File: src/rtl/tamagotchi_pkg.sv
// Shared constants for the Tamagotchi top level: button channel map, pin polarity
// and timing derived from the system clock.
package tamagotchi_pkg;

  localparam int unsigned CLK_HZ   = 50_000_000;
  localparam int unsigned N_CH_DEF = 5;

  localparam int unsigned CH_SLEEP = 0;
  localparam int unsigned CH_FEED  = 1;
  localparam int unsigned CH_PLAY  = 2;
  localparam int unsigned CH_TEST  = 3;
  localparam int unsigned CH_RST   = 4;

  localparam logic [N_CH_DEF-1:0] ACTIVE_LOW_MASK_DEF = 5'b00110;

  // 20 ms debounce window, 1 s long-press threshold
  localparam int unsigned DB_CYC_DEF   = CLK_HZ / 50;
  localparam int unsigned LONG_CYC_DEF = CLK_HZ;

  typedef enum logic [1:0] {
    StIdle,
    StPressed,
    StHeld
  } btn_state_e;

endpackage

File: src/rtl/button_channel.sv
// One pushbutton channel: 2-FF synchroniser, polarity fix, debounce, press/release/long
// classification and a press counter.
module button_channel
  import tamagotchi_pkg::*;
#(
  parameter int unsigned DB_CYC     = DB_CYC_DEF,
  parameter int unsigned LONG_CYC   = LONG_CYC_DEF,
  parameter int unsigned CNT_W      = 4,
  parameter bit          CNT_WRAP   = 1'b1,
  parameter bit          ACTIVE_LOW = 1'b0
) (
  input  logic             clk_i,
  input  logic             rst_i,
  input  logic             btn_i,
  input  logic             cnt_clr_i,
  output logic             level_o,
  output logic             press_o,
  output logic             release_o,
  output logic             long_o,
  output logic [CNT_W-1:0] cnt_o
);

  localparam int unsigned      DbW      = $clog2(DB_CYC);
  localparam int unsigned      HoldW    = $clog2(LONG_CYC);
  localparam logic [DbW-1:0]   DbLast   = DbW'(DB_CYC - 1);
  localparam logic [HoldW-1:0] HoldLast = HoldW'(LONG_CYC - 1);

  logic             sync1_q, sync2_q, s;
  logic [DbW-1:0]   db_cnt_q, db_cnt_d;
  logic             level_q, level_d;
  btn_state_e       state_q, state_d;
  logic [HoldW-1:0] hold_q, hold_d;
  logic [CNT_W-1:0] cnt_q, cnt_d, cnt_base;

  // Synchroniser resets to the released pin level so s starts at 0
  always_ff @(posedge clk_i) begin
    if (rst_i) begin
      sync1_q  <= ACTIVE_LOW;
      sync2_q  <= ACTIVE_LOW;
      db_cnt_q <= '0;
      level_q  <= 1'b0;
      state_q  <= StIdle;
      hold_q   <= '0;
      cnt_q    <= '0;
    end else begin
      sync1_q  <= btn_i;
      sync2_q  <= sync1_q;
      db_cnt_q <= db_cnt_d;
      level_q  <= level_d;
      state_q  <= state_d;
      hold_q   <= hold_d;
      cnt_q    <= cnt_d;
    end
  end

  assign s = sync2_q ^ ACTIVE_LOW;

  always_comb begin
    db_cnt_d = '0;
    level_d  = level_q;
    if (s != level_q) begin
      if (db_cnt_q == DbLast) begin
        level_d = ~level_q;
      end else begin
        db_cnt_d = db_cnt_q + 1'b1;
      end
    end
  end

  // Release has priority over the long-press threshold in the same cycle
  always_comb begin
    state_d   = state_q;
    hold_d    = hold_q;
    press_o   = 1'b0;
    release_o = 1'b0;
    long_o    = 1'b0;
    case (state_q)
      StIdle: begin
        if (level_q) begin
          press_o = 1'b1;
          state_d = StPressed;
          hold_d  = '0;
        end
      end
      StPressed: begin
        if (!level_q) begin
          release_o = 1'b1;
          state_d   = StIdle;
        end else if (hold_q == HoldLast) begin
          long_o  = 1'b1;
          state_d = StHeld;
        end else begin
          hold_d = hold_q + 1'b1;
        end
      end
      StHeld: begin
        if (!level_q) begin
          release_o = 1'b1;
          state_d   = StIdle;
        end else if (hold_q != '1) begin
          hold_d = hold_q + 1'b1;
        end
      end
      default: state_d = StIdle;
    endcase
  end

  // Clear is applied before counting so a coinciding press is kept
  always_comb begin
    cnt_base = cnt_clr_i ? '0 : cnt_q;
    cnt_d    = cnt_base;
    if (press_o) begin
      if (cnt_base != '1) begin
        cnt_d = cnt_base + 1'b1;
      end else if (CNT_WRAP) begin
        cnt_d = '0;
      end
    end
  end

  assign level_o = level_q;
  assign cnt_o   = cnt_q;

endmodule

File: src/rtl/button_bank.sv
// N-channel pushbutton conditioner between the board pins and FSM_Central; one
// independent button_channel per input.
module button_bank
  import tamagotchi_pkg::*;
#(
  parameter int unsigned          N_CH            = N_CH_DEF,
  parameter logic [N_CH-1:0]      ACTIVE_LOW_MASK = N_CH'(ACTIVE_LOW_MASK_DEF),
  parameter int unsigned          DB_CYC          = DB_CYC_DEF,
  parameter int unsigned          LONG_CYC        = LONG_CYC_DEF,
  parameter int unsigned          CNT_W           = 4,
  parameter bit                   CNT_WRAP        = 1'b1
) (
  input  logic                    clk,
  input  logic                    rst,
  input  logic [N_CH-1:0]         btn_in,
  input  logic [N_CH-1:0]         cnt_clr,
  output logic [N_CH-1:0]         level,
  output logic [N_CH-1:0]         press_pulse,
  output logic [N_CH-1:0]         release_pulse,
  output logic [N_CH-1:0]         long_pulse,
  output logic [N_CH*CNT_W-1:0]   press_cnt
);

  for (genvar i = 0; i < N_CH; i++) begin : g_ch
    button_channel #(
      .DB_CYC     (DB_CYC),
      .LONG_CYC   (LONG_CYC),
      .CNT_W      (CNT_W),
      .CNT_WRAP   (CNT_WRAP),
      .ACTIVE_LOW (ACTIVE_LOW_MASK[i])
    ) u_ch (
      .clk_i      (clk),
      .rst_i      (rst),
      .btn_i      (btn_in[i]),
      .cnt_clr_i  (cnt_clr[i]),
      .level_o    (level[i]),
      .press_o    (press_pulse[i]),
      .release_o  (release_pulse[i]),
      .long_o     (long_pulse[i]),
      .cnt_o      (press_cnt[i*CNT_W +: CNT_W])
    );
  end

endmodule

File: config.mk
export PLATFORM = asap7
export DESIGN_NAME = button_bank
export DESIGN_NICKNAME = d
export VERILOG_FILES = /design/src/rtl/tamagotchi_pkg.sv /design/src/rtl/button_channel.sv /design/src/rtl/button_bank.sv
export SDC_FILE = /design/constraint.sdc
export NUM_CORES = 1
export LEC_CHECK = 0
export BUFFER_PORTS_ARGS = -buffer_cell BUFx4_ASAP7_75t_R
export CAP_MARGIN = 10
export CORE_UTILIZATION = 39
export CORNER = BC
export DETAILED_ROUTE_END_ITERATION = 7
export GPL_ROUTABILITY_DRIVEN = 0
export PLACE_DENSITY = 0.61
export REMOVE_ABC_BUFFERS = 1
export SYNTH_ARGS = -nofsm -noshare
export SYNTH_HDL_FRONTEND = slang
export SYNTH_SLANG_ARGS = --single-unit
File: constraint.sdc
# times in ps, capacitances in fF
create_clock -name clk -period 520 [get_ports clk]
set_clock_uncertainty 5 [all_clocks]
set_input_delay 52 -clock clk [delete_from_list [all_inputs] [get_ports clk]]
set_output_delay 52 -clock clk [all_outputs]
set_load 5 [all_outputs]
==> results.cfg, run 1 <==
[outcome]
run_status = complete, no violations

[route]
initialDrtViolationCount = 305
wl_m3_um = 1740
highest_routed_metal_layer = M5
ant_nets = 0
finalWirelength_um = 3570
routedLengthm2_um = 1570
vias_per_cell = 7.78
firstDrtPassIters = 4
routed_wire_length_per_instance_um = 2.01
route.m4.wl_um = 177
routed-via-count = 13800
detail_route.drc_violations = 0

[clock_tree]
clkTransAtPathRegs_ps = 13
clk-insertion-delay-late_ps = 67
clock-sinks = 275
maximum_clock_insertion_buffer_count = 3
tritoncts = built
h_tree_levels = 1
tritoncts.num_buffers = 17
post_cts.resized_instances = 0
root_buffer = BUFx8

[setup_path]
critical_path.max_fanout = 5
worstSetupStartpointType = register
cell_type_of_the_slowest_stage_on_the_worst_timing_path = DFFHQNx1
crit_path_frequent_cell = OR4x1
critical_path.max_stage_delay_ps = 50
cp.required_ps = 463
end_kind = output port
worst-setup-path-type = reg2out
crit_arrival_ps = 277
critical_path.cell_chain = INVx1 > OR4x1 > OR5x1 > OR4x1 > OR4x1 > INVx1 > BUFx4

[logic_synthesis]
yosys_most_used_dff = DFFHQNx1
yosys.area.top_type = DFFHQNx1
synth_comb_area_leader = simple AND/OR/NAND/NOR gates
synth.lib_cells_used.distinct = 44
synth.ff_latch_count = 275
postSynthAreaPerCell_um2 = 0.128
synth_top_cells_by_area = DFFHQNx1 (39%), AND3x1 (5.5%), OR3x1 (4.7%)
post_synth_instance_area_um2 = 205
synth_compound_gate_area_share = 0.167
synth_top_area_frac = 0.391
synth.yosys.seq_area_share = 0.391
synth_warnings = 1
area_share_of_and_or_nand_nor_cells_after_synthesis = 0.329
syn-instance-count = 1609
async_reset_ff_frac = 0
post_synth_xor_area_fraction = 0.0398
post_synth_fa_ha_maj_area_fraction = 0

[timing]
final-setup-viol-count = 0
timing.slew.headroom = 0.423
fin_crit_sh = 0.641
timing.final.crit_period_ps = 334
maxSlewViolCount = 0
finalHoldViolCount = 0
rsz0062_at_grt = false
worst_tran_pin_value_ps = 185
minimum_hold_slack_ps = 5.92
max_freq_mhz = 3000
fin_setup_tns_ps = 0

[floorplanning]
floorplan.initialDensity = 0.395
die_y_um = 24.9
core.rowCount = 84
die_x_um = 24.9
design.die.area_um2 = 622
boundaryPins = 52
core_region_um2 = 519

[min_path]
timing.hold.worst.class = in2reg

[cells_and_area]
fin_util = 0.415
nFillCells = 2494
drive_above_1_share = 0.226
nets = 1611
antenna-diode-count = 0
layout_area_growth_over_synthesis_pct = 4.89

[global_routing]
grt.overflow.total = 0
grtUsageTotal = 0.0679
grt_pass1_wl_um = 5880
grt_start_max_net_pins = 62
first_global_vias = 12900

[power]
power_leakage_nw = 134
max-vdd-ir-drop_mv = 2.80
power_per_unit_of_standard_cell_area_nw_per_um2 = 6660
finalPower_mw = 1.43

[placed_design]
place.detailed.hpwl_um = 2400
buffer_ports.inserted = 51

[job]
max-cap-violations = 0
-- power by group --
group	internal, mW	total, mW	switching, mW	leakage (nW)
combinational	0.00920	0.0278	0.0185	82.8
sequential	0.799	0.800	0.00160	45.2
clock	0.315	0.606	0.292	6.06
-- cell usage after synthesis (5+ instances only) --
master and number:
AO31x2 5, OR4x1 83, OR2x2 76, AOI21x1 32
AO32x1 33, AO21x1 66, OR5x1 59, OA31x2 6
NAND2x1 93, XNOR2x2 27, OR3x1 110, AND2x2 57
XOR2x2 24, AND4x1 18, INVx1 182, AOI211x1 12
AND5x1 15, BUFx3 7, NOR2x1 51, AND3x1 129
NOR3x1 10, DFFHQNx1 275, OA21x2 33, BUFx2 77
BUFx6f 5, OA211x2 29, OAI21x1 66
-- cells by family after synthesis --
kind of cell,count (synthesis)
AOI/OAI and AO/OA,293
DFF,275
xor gates and xnor gates,51
and+or+nand+nor,716
buffers and inverters,274
-- critical path: cells and delay by family (launching register included) --
kind          cells  cell delay, ps
flops             1              50
buf+inv           3              46
simple gates      4             114
-- registers in the layout, indices dropped and copies added (netlist names) --
register and flops:
g_ch.u_ch.cnt_o 20, g_ch.u_ch.s 3, g_ch.u_ch.db_cnt_q 100, g_ch.u_ch.sync1_q 5, g_ch.u_ch.level_o 5, g_ch.u_ch.state_q 10
g_ch.u_ch.sync2_q 2, g_ch.u_ch.hold_q 130
-- cell type report --
| class | instances | area, µm² | share of cell area |
|---|---|---|---|
| well taps | 168 | 4.90 | 0.0227 |
| flip-flops and latches | 275 | 80.2 | 0.372 |
| inverters | 183 | 8.03 | 0.0373 |
| clock inverters | 5 | 0.510 | 0.00237 |
| clock buffers | 22 | 5.74 | 0.0267 |
| multi-input cells | 1060 | 110 | 0.510 |
| repair buffers | 62 | 6.07 | 0.0282 |
-- cell usage in the layout, fill, tap and decap left out, drive strengths merged, types with 5 or more instances in the layout --
cell    Yosys  final
AND2       58     58
AND3      129    129
AND4       20     20
AND5       15     15
AO21       67     67
AO31        5      5
AO32       33     33
AOI21      32     32
AOI211     12     12
BUF        91     84
DFFHQN    275    275
INV       183    188
NAND2      93     93
NOR2       51     51
NOR3       10     10
OA21       33     33
OA211      29     29
OA31        6      6
OAI21      66     66
OR2        77     77
OR3       114    114
OR4        86     86
OR5        60     60
XNOR2      27     27
XOR2       24     24
-- routing by layer --
metal	vias to the layer above	track usage
M1	5662	-
M7	-	0
M3	454	0.138
M2	7640	0.169
M4	59	0.0120
M6	0	0
M5	0	0.0105
-- what timing repair did --
item	in CTS	in global routing
setup buffers	0	0
setup endpoints to repair	0	0
hold buffers	7	0
hold endpoints to repair	9	0
-- worst paths after layout --
check | from | cells past startpoint | slack, ps | endpoint
max reg2reg | g_ch[3].u_ch.hold_q[0]$_SDFFE_PP0P_ | 6 | 192 | g_ch[3].u_ch.hold_q[22]$_SDFFE_PP0P_
min reg2reg | g_ch[2].u_ch.sync1_q$_SDFF_PP1_ | 1 | 26 | g_ch[2].u_ch.sync2_q$_SDFF_PP1_
max | g_ch[1].u_ch.hold_q[16]$_SDFFE_PP0P_ | 7 | 186 | long_pulse[1]
min | cnt_clr[1] | 3 | 6 | g_ch[1].u_ch.cnt_o[1]$_SDFF_PP0_
-- metrics by stage --
| step | worst slack, ps | cell area (µm²) | cells |
|---|---|---|---|
| final | 186 | 215 | 1775 |
| after global routing | 175 | 215 | 1775 |
| after CTS | 184 | 215 | 1775 |
| after detailed placement | 195 | 209 | 1741 |
| after global placement | 196 | 209 | 1741 |
| after floorplan | 222 | 198 | 1518 |
No activity file was read; power rests on OpenSTA's default activity.
==> inputs of run 2 (changes only) <==
==> constraint.sdc (replaced) <==
# times in ps, capacitances in fF
create_clock -name clk -period 340 [get_ports clk]
set_clock_uncertainty 5 [all_clocks]
set_input_delay 34 -clock clk [delete_from_list [all_inputs] [get_ports clk]]
set_output_delay 34 -clock clk [all_outputs]
set_load 5 [all_outputs]
==> run 2 against run 1 <==
Count of clock-buffer cells in the layout is 4 higher. Critical endpoint unchanged. Final cell count rose by 1.9%. Non-clock buffer count grew 33. Flip-flop and latch count stayed put. Global-route usage rose by 0.083 points. Die area stayed put.
==> results.cfg, run 2 (synthesis gave the netlist of run 1 again) <==
[setup_path]
number_of_logic_stages_on_the_critical_path_including_buffering = 7
worstReg2RegStart = g_ch[4].u_ch.hold_q[7]$_SDFFE_PP0P_
reg2regPathDepth = 7
critPathCapture = long_pulse[1]
crit_arrival_ps = 277
worst-setup-path-type = reg2out
worstSetupStartpointType = register
cell_type_of_the_slowest_stage_on_the_worst_timing_path = DFFHQNx1
end_kind = output port
setup.worst_path.start = g_ch[1].u_ch.hold_q[8]$_SDFFE_PP0P_
r2r_setup_slack_ps = 45
critical_path.cell_chain = INVx1 > OR4x1 > OR5x1 > OR4x1 > OR4x1 > INVx1 > BUFx4
crit_path_frequent_cell = OR4x1
crit-reg2reg-capture = g_ch[4].u_ch.hold_q[0]$_SDFFE_PP0P_
critical-path-top-delay-family = simple AND/OR/NAND/NOR gates
cp.required_ps = 301
critical_path_buf_inv_count = 3
critical_path.max_fanout = 5
critical_path.max_stage_delay_ps = 48

[global_routing]
grtUsageTotal = 0.0687
grt_pass1_wl_um = 5950
grt.overflow.total = 0
first_global_vias = 12900
grt_start_max_net_pins = 46

[cells_and_area]
multi_input_comb_area_um2 = 110
nFillCells = 2485
finish.instance_area_um2 = 219
fin_util = 0.422
layout_commonest_cell = DFFHQNx1
finish.cell_count_without_fillers = 1809
nets = 1644
regArea_um2 = 80.2
final_cell_mix = DFFHQNx1 (275), INVx1 (181), AND3x1 (129), OR3x1 (110), NAND2x1 (93)
largest_register = g_ch.u_ch.hold_q
largest_reg_flops = 130
drive_above_1_share = 0.242
layout_area_growth_over_synthesis_pct = 6.77
antenna-diode-count = 0

[timing]
rsz0062_at_grt = false
timing.final.ws_setup_ps = 23.9
max_freq_mhz = 3160
timing.final.crit_period_ps = 316
fin_crit_sh = 0.930
finalHoldViolCount = 0
timing.slew.headroom = 0.646
maxSlewViolCount = 0
final-setup-viol-count = 0
worst_tran_pin_value_ps = 113
fin_setup_tns_ps = 0

[floorplanning]
boundaryPins = 52
design.die.area_um2 = 622
core_region_um2 = 519
die_y_um = 24.9
die_x_um = 24.9
floorplan.initialDensity = 0.395
core.rowCount = 84

[power]
max-vdd-ir-drop_mv = 4.75
power_per_unit_of_standard_cell_area_nw_per_um2 = 10500
power_leakage_nw = 138

[clock_tree]
cts.hold.buffers_added = 22
cts_post_setup_buffers_inserted = 0
clock-sinks = 275
maximum_clock_insertion_buffer_count = 3
h_tree_levels = 1
root_buffer = BUFx8
tritoncts.num_buffers = 17
clkTransAtPathRegs_ps = 15
post_cts.resized_instances = 0
clk-insertion-delay-late_ps = 66
tritoncts = built

[route]
finalWirelength_um = 3610
routed_wire_length_per_instance_um = 2.00
initialDrtViolationCount = 357
ant_nets = 0
detail_route.drc_violations = 0
vias_per_cell = 7.78
routed-via-count = 14100
firstDrtPassIters = 5

[placed_design]
place.detailed.hpwl_um = 2460
dpl_worst_slack_ps = 46.0
place_area_um2 = 210
buffer_ports.inserted = 51
place.detailed.instances = 1759

[job]
max-cap-violations = 0

[min_path]
timing.hold.worst.class = in2reg

[outcome]
run_status = complete, no violations
run 2: stage by stage:
step           hold slack, ps  power, mW
3_5_place_dp             26.2       1.31
2_1_floorplan            23.7       1.28
5_1_grt                 0.712       2.36
3_3_place_gp             26.6       1.31
6_report                 2.84       2.30
4_1_cts                  1.57       2.33
run 2: area by class of cell:
type,instances,area share
timing repair buffer,95,0.0406
clock buffer,26,0.0322
inverter,183,0.0366
sequential,275,0.366
multi-input combinational,1060,0.501
tap,168,0.0223
clock inverter,2,0.000997
run 2: layer usage:
metal / routed length [µm] / vias to the layer above / GRT usage / share of wire
M5: 68 / 0 / 0.00966 / 0.019
M7: 0 / - / 0 / 0
M1: - / 5729 / - / -
M6: 0 / 0 / 0 / 0
M4: 209 / 69 / 0.0127 / 0.058
M2: 1580 / 7740 / 0.171 / 0.44
M3: 1750 / 529 / 0.139 / 0.48
run 2: where the power goes:
part	switching (mW)	internal [mW]	total, mW
Clock	0.445	0.586	1.03
Combinational	0.0299	0.0188	0.0488
Sequential	0.00243	1.22	1.22
Total	0.477	1.83	2.30
run 2: worst min path at each step:
stage | cells after the start | slack, ps | endpoint | startpoint
final | 3 | 3 | g_ch[0].u_ch.s$_SDFF_PP0_ | rst
after global routing | 4 | 0.7 | g_ch[0].u_ch.sync1_q$_SDFF_PP0_ | btn_in[0]
after CTS | 4 | 2 | g_ch[0].u_ch.sync1_q$_SDFF_PP0_ | btn_in[0]
after detailed placement | 1 | 26 | g_ch[2].u_ch.sync2_q$_SDFF_PP1_ | g_ch[2].u_ch.sync1_q$_SDFF_PP1_
after global placement | 1 | 27 | g_ch[2].u_ch.sync2_q$_SDFF_PP1_ | g_ch[2].u_ch.sync1_q$_SDFF_PP1_
after floorplan | 1 | 24 | g_ch[0].u_ch.hold_q[10]$_SDFFE_PP0P_ | rst
run 2: tightest hold or removal path, cell delays in order:
cell,delay (ps)
BUFx2,10
BUFx4,26
NOR2x1,11
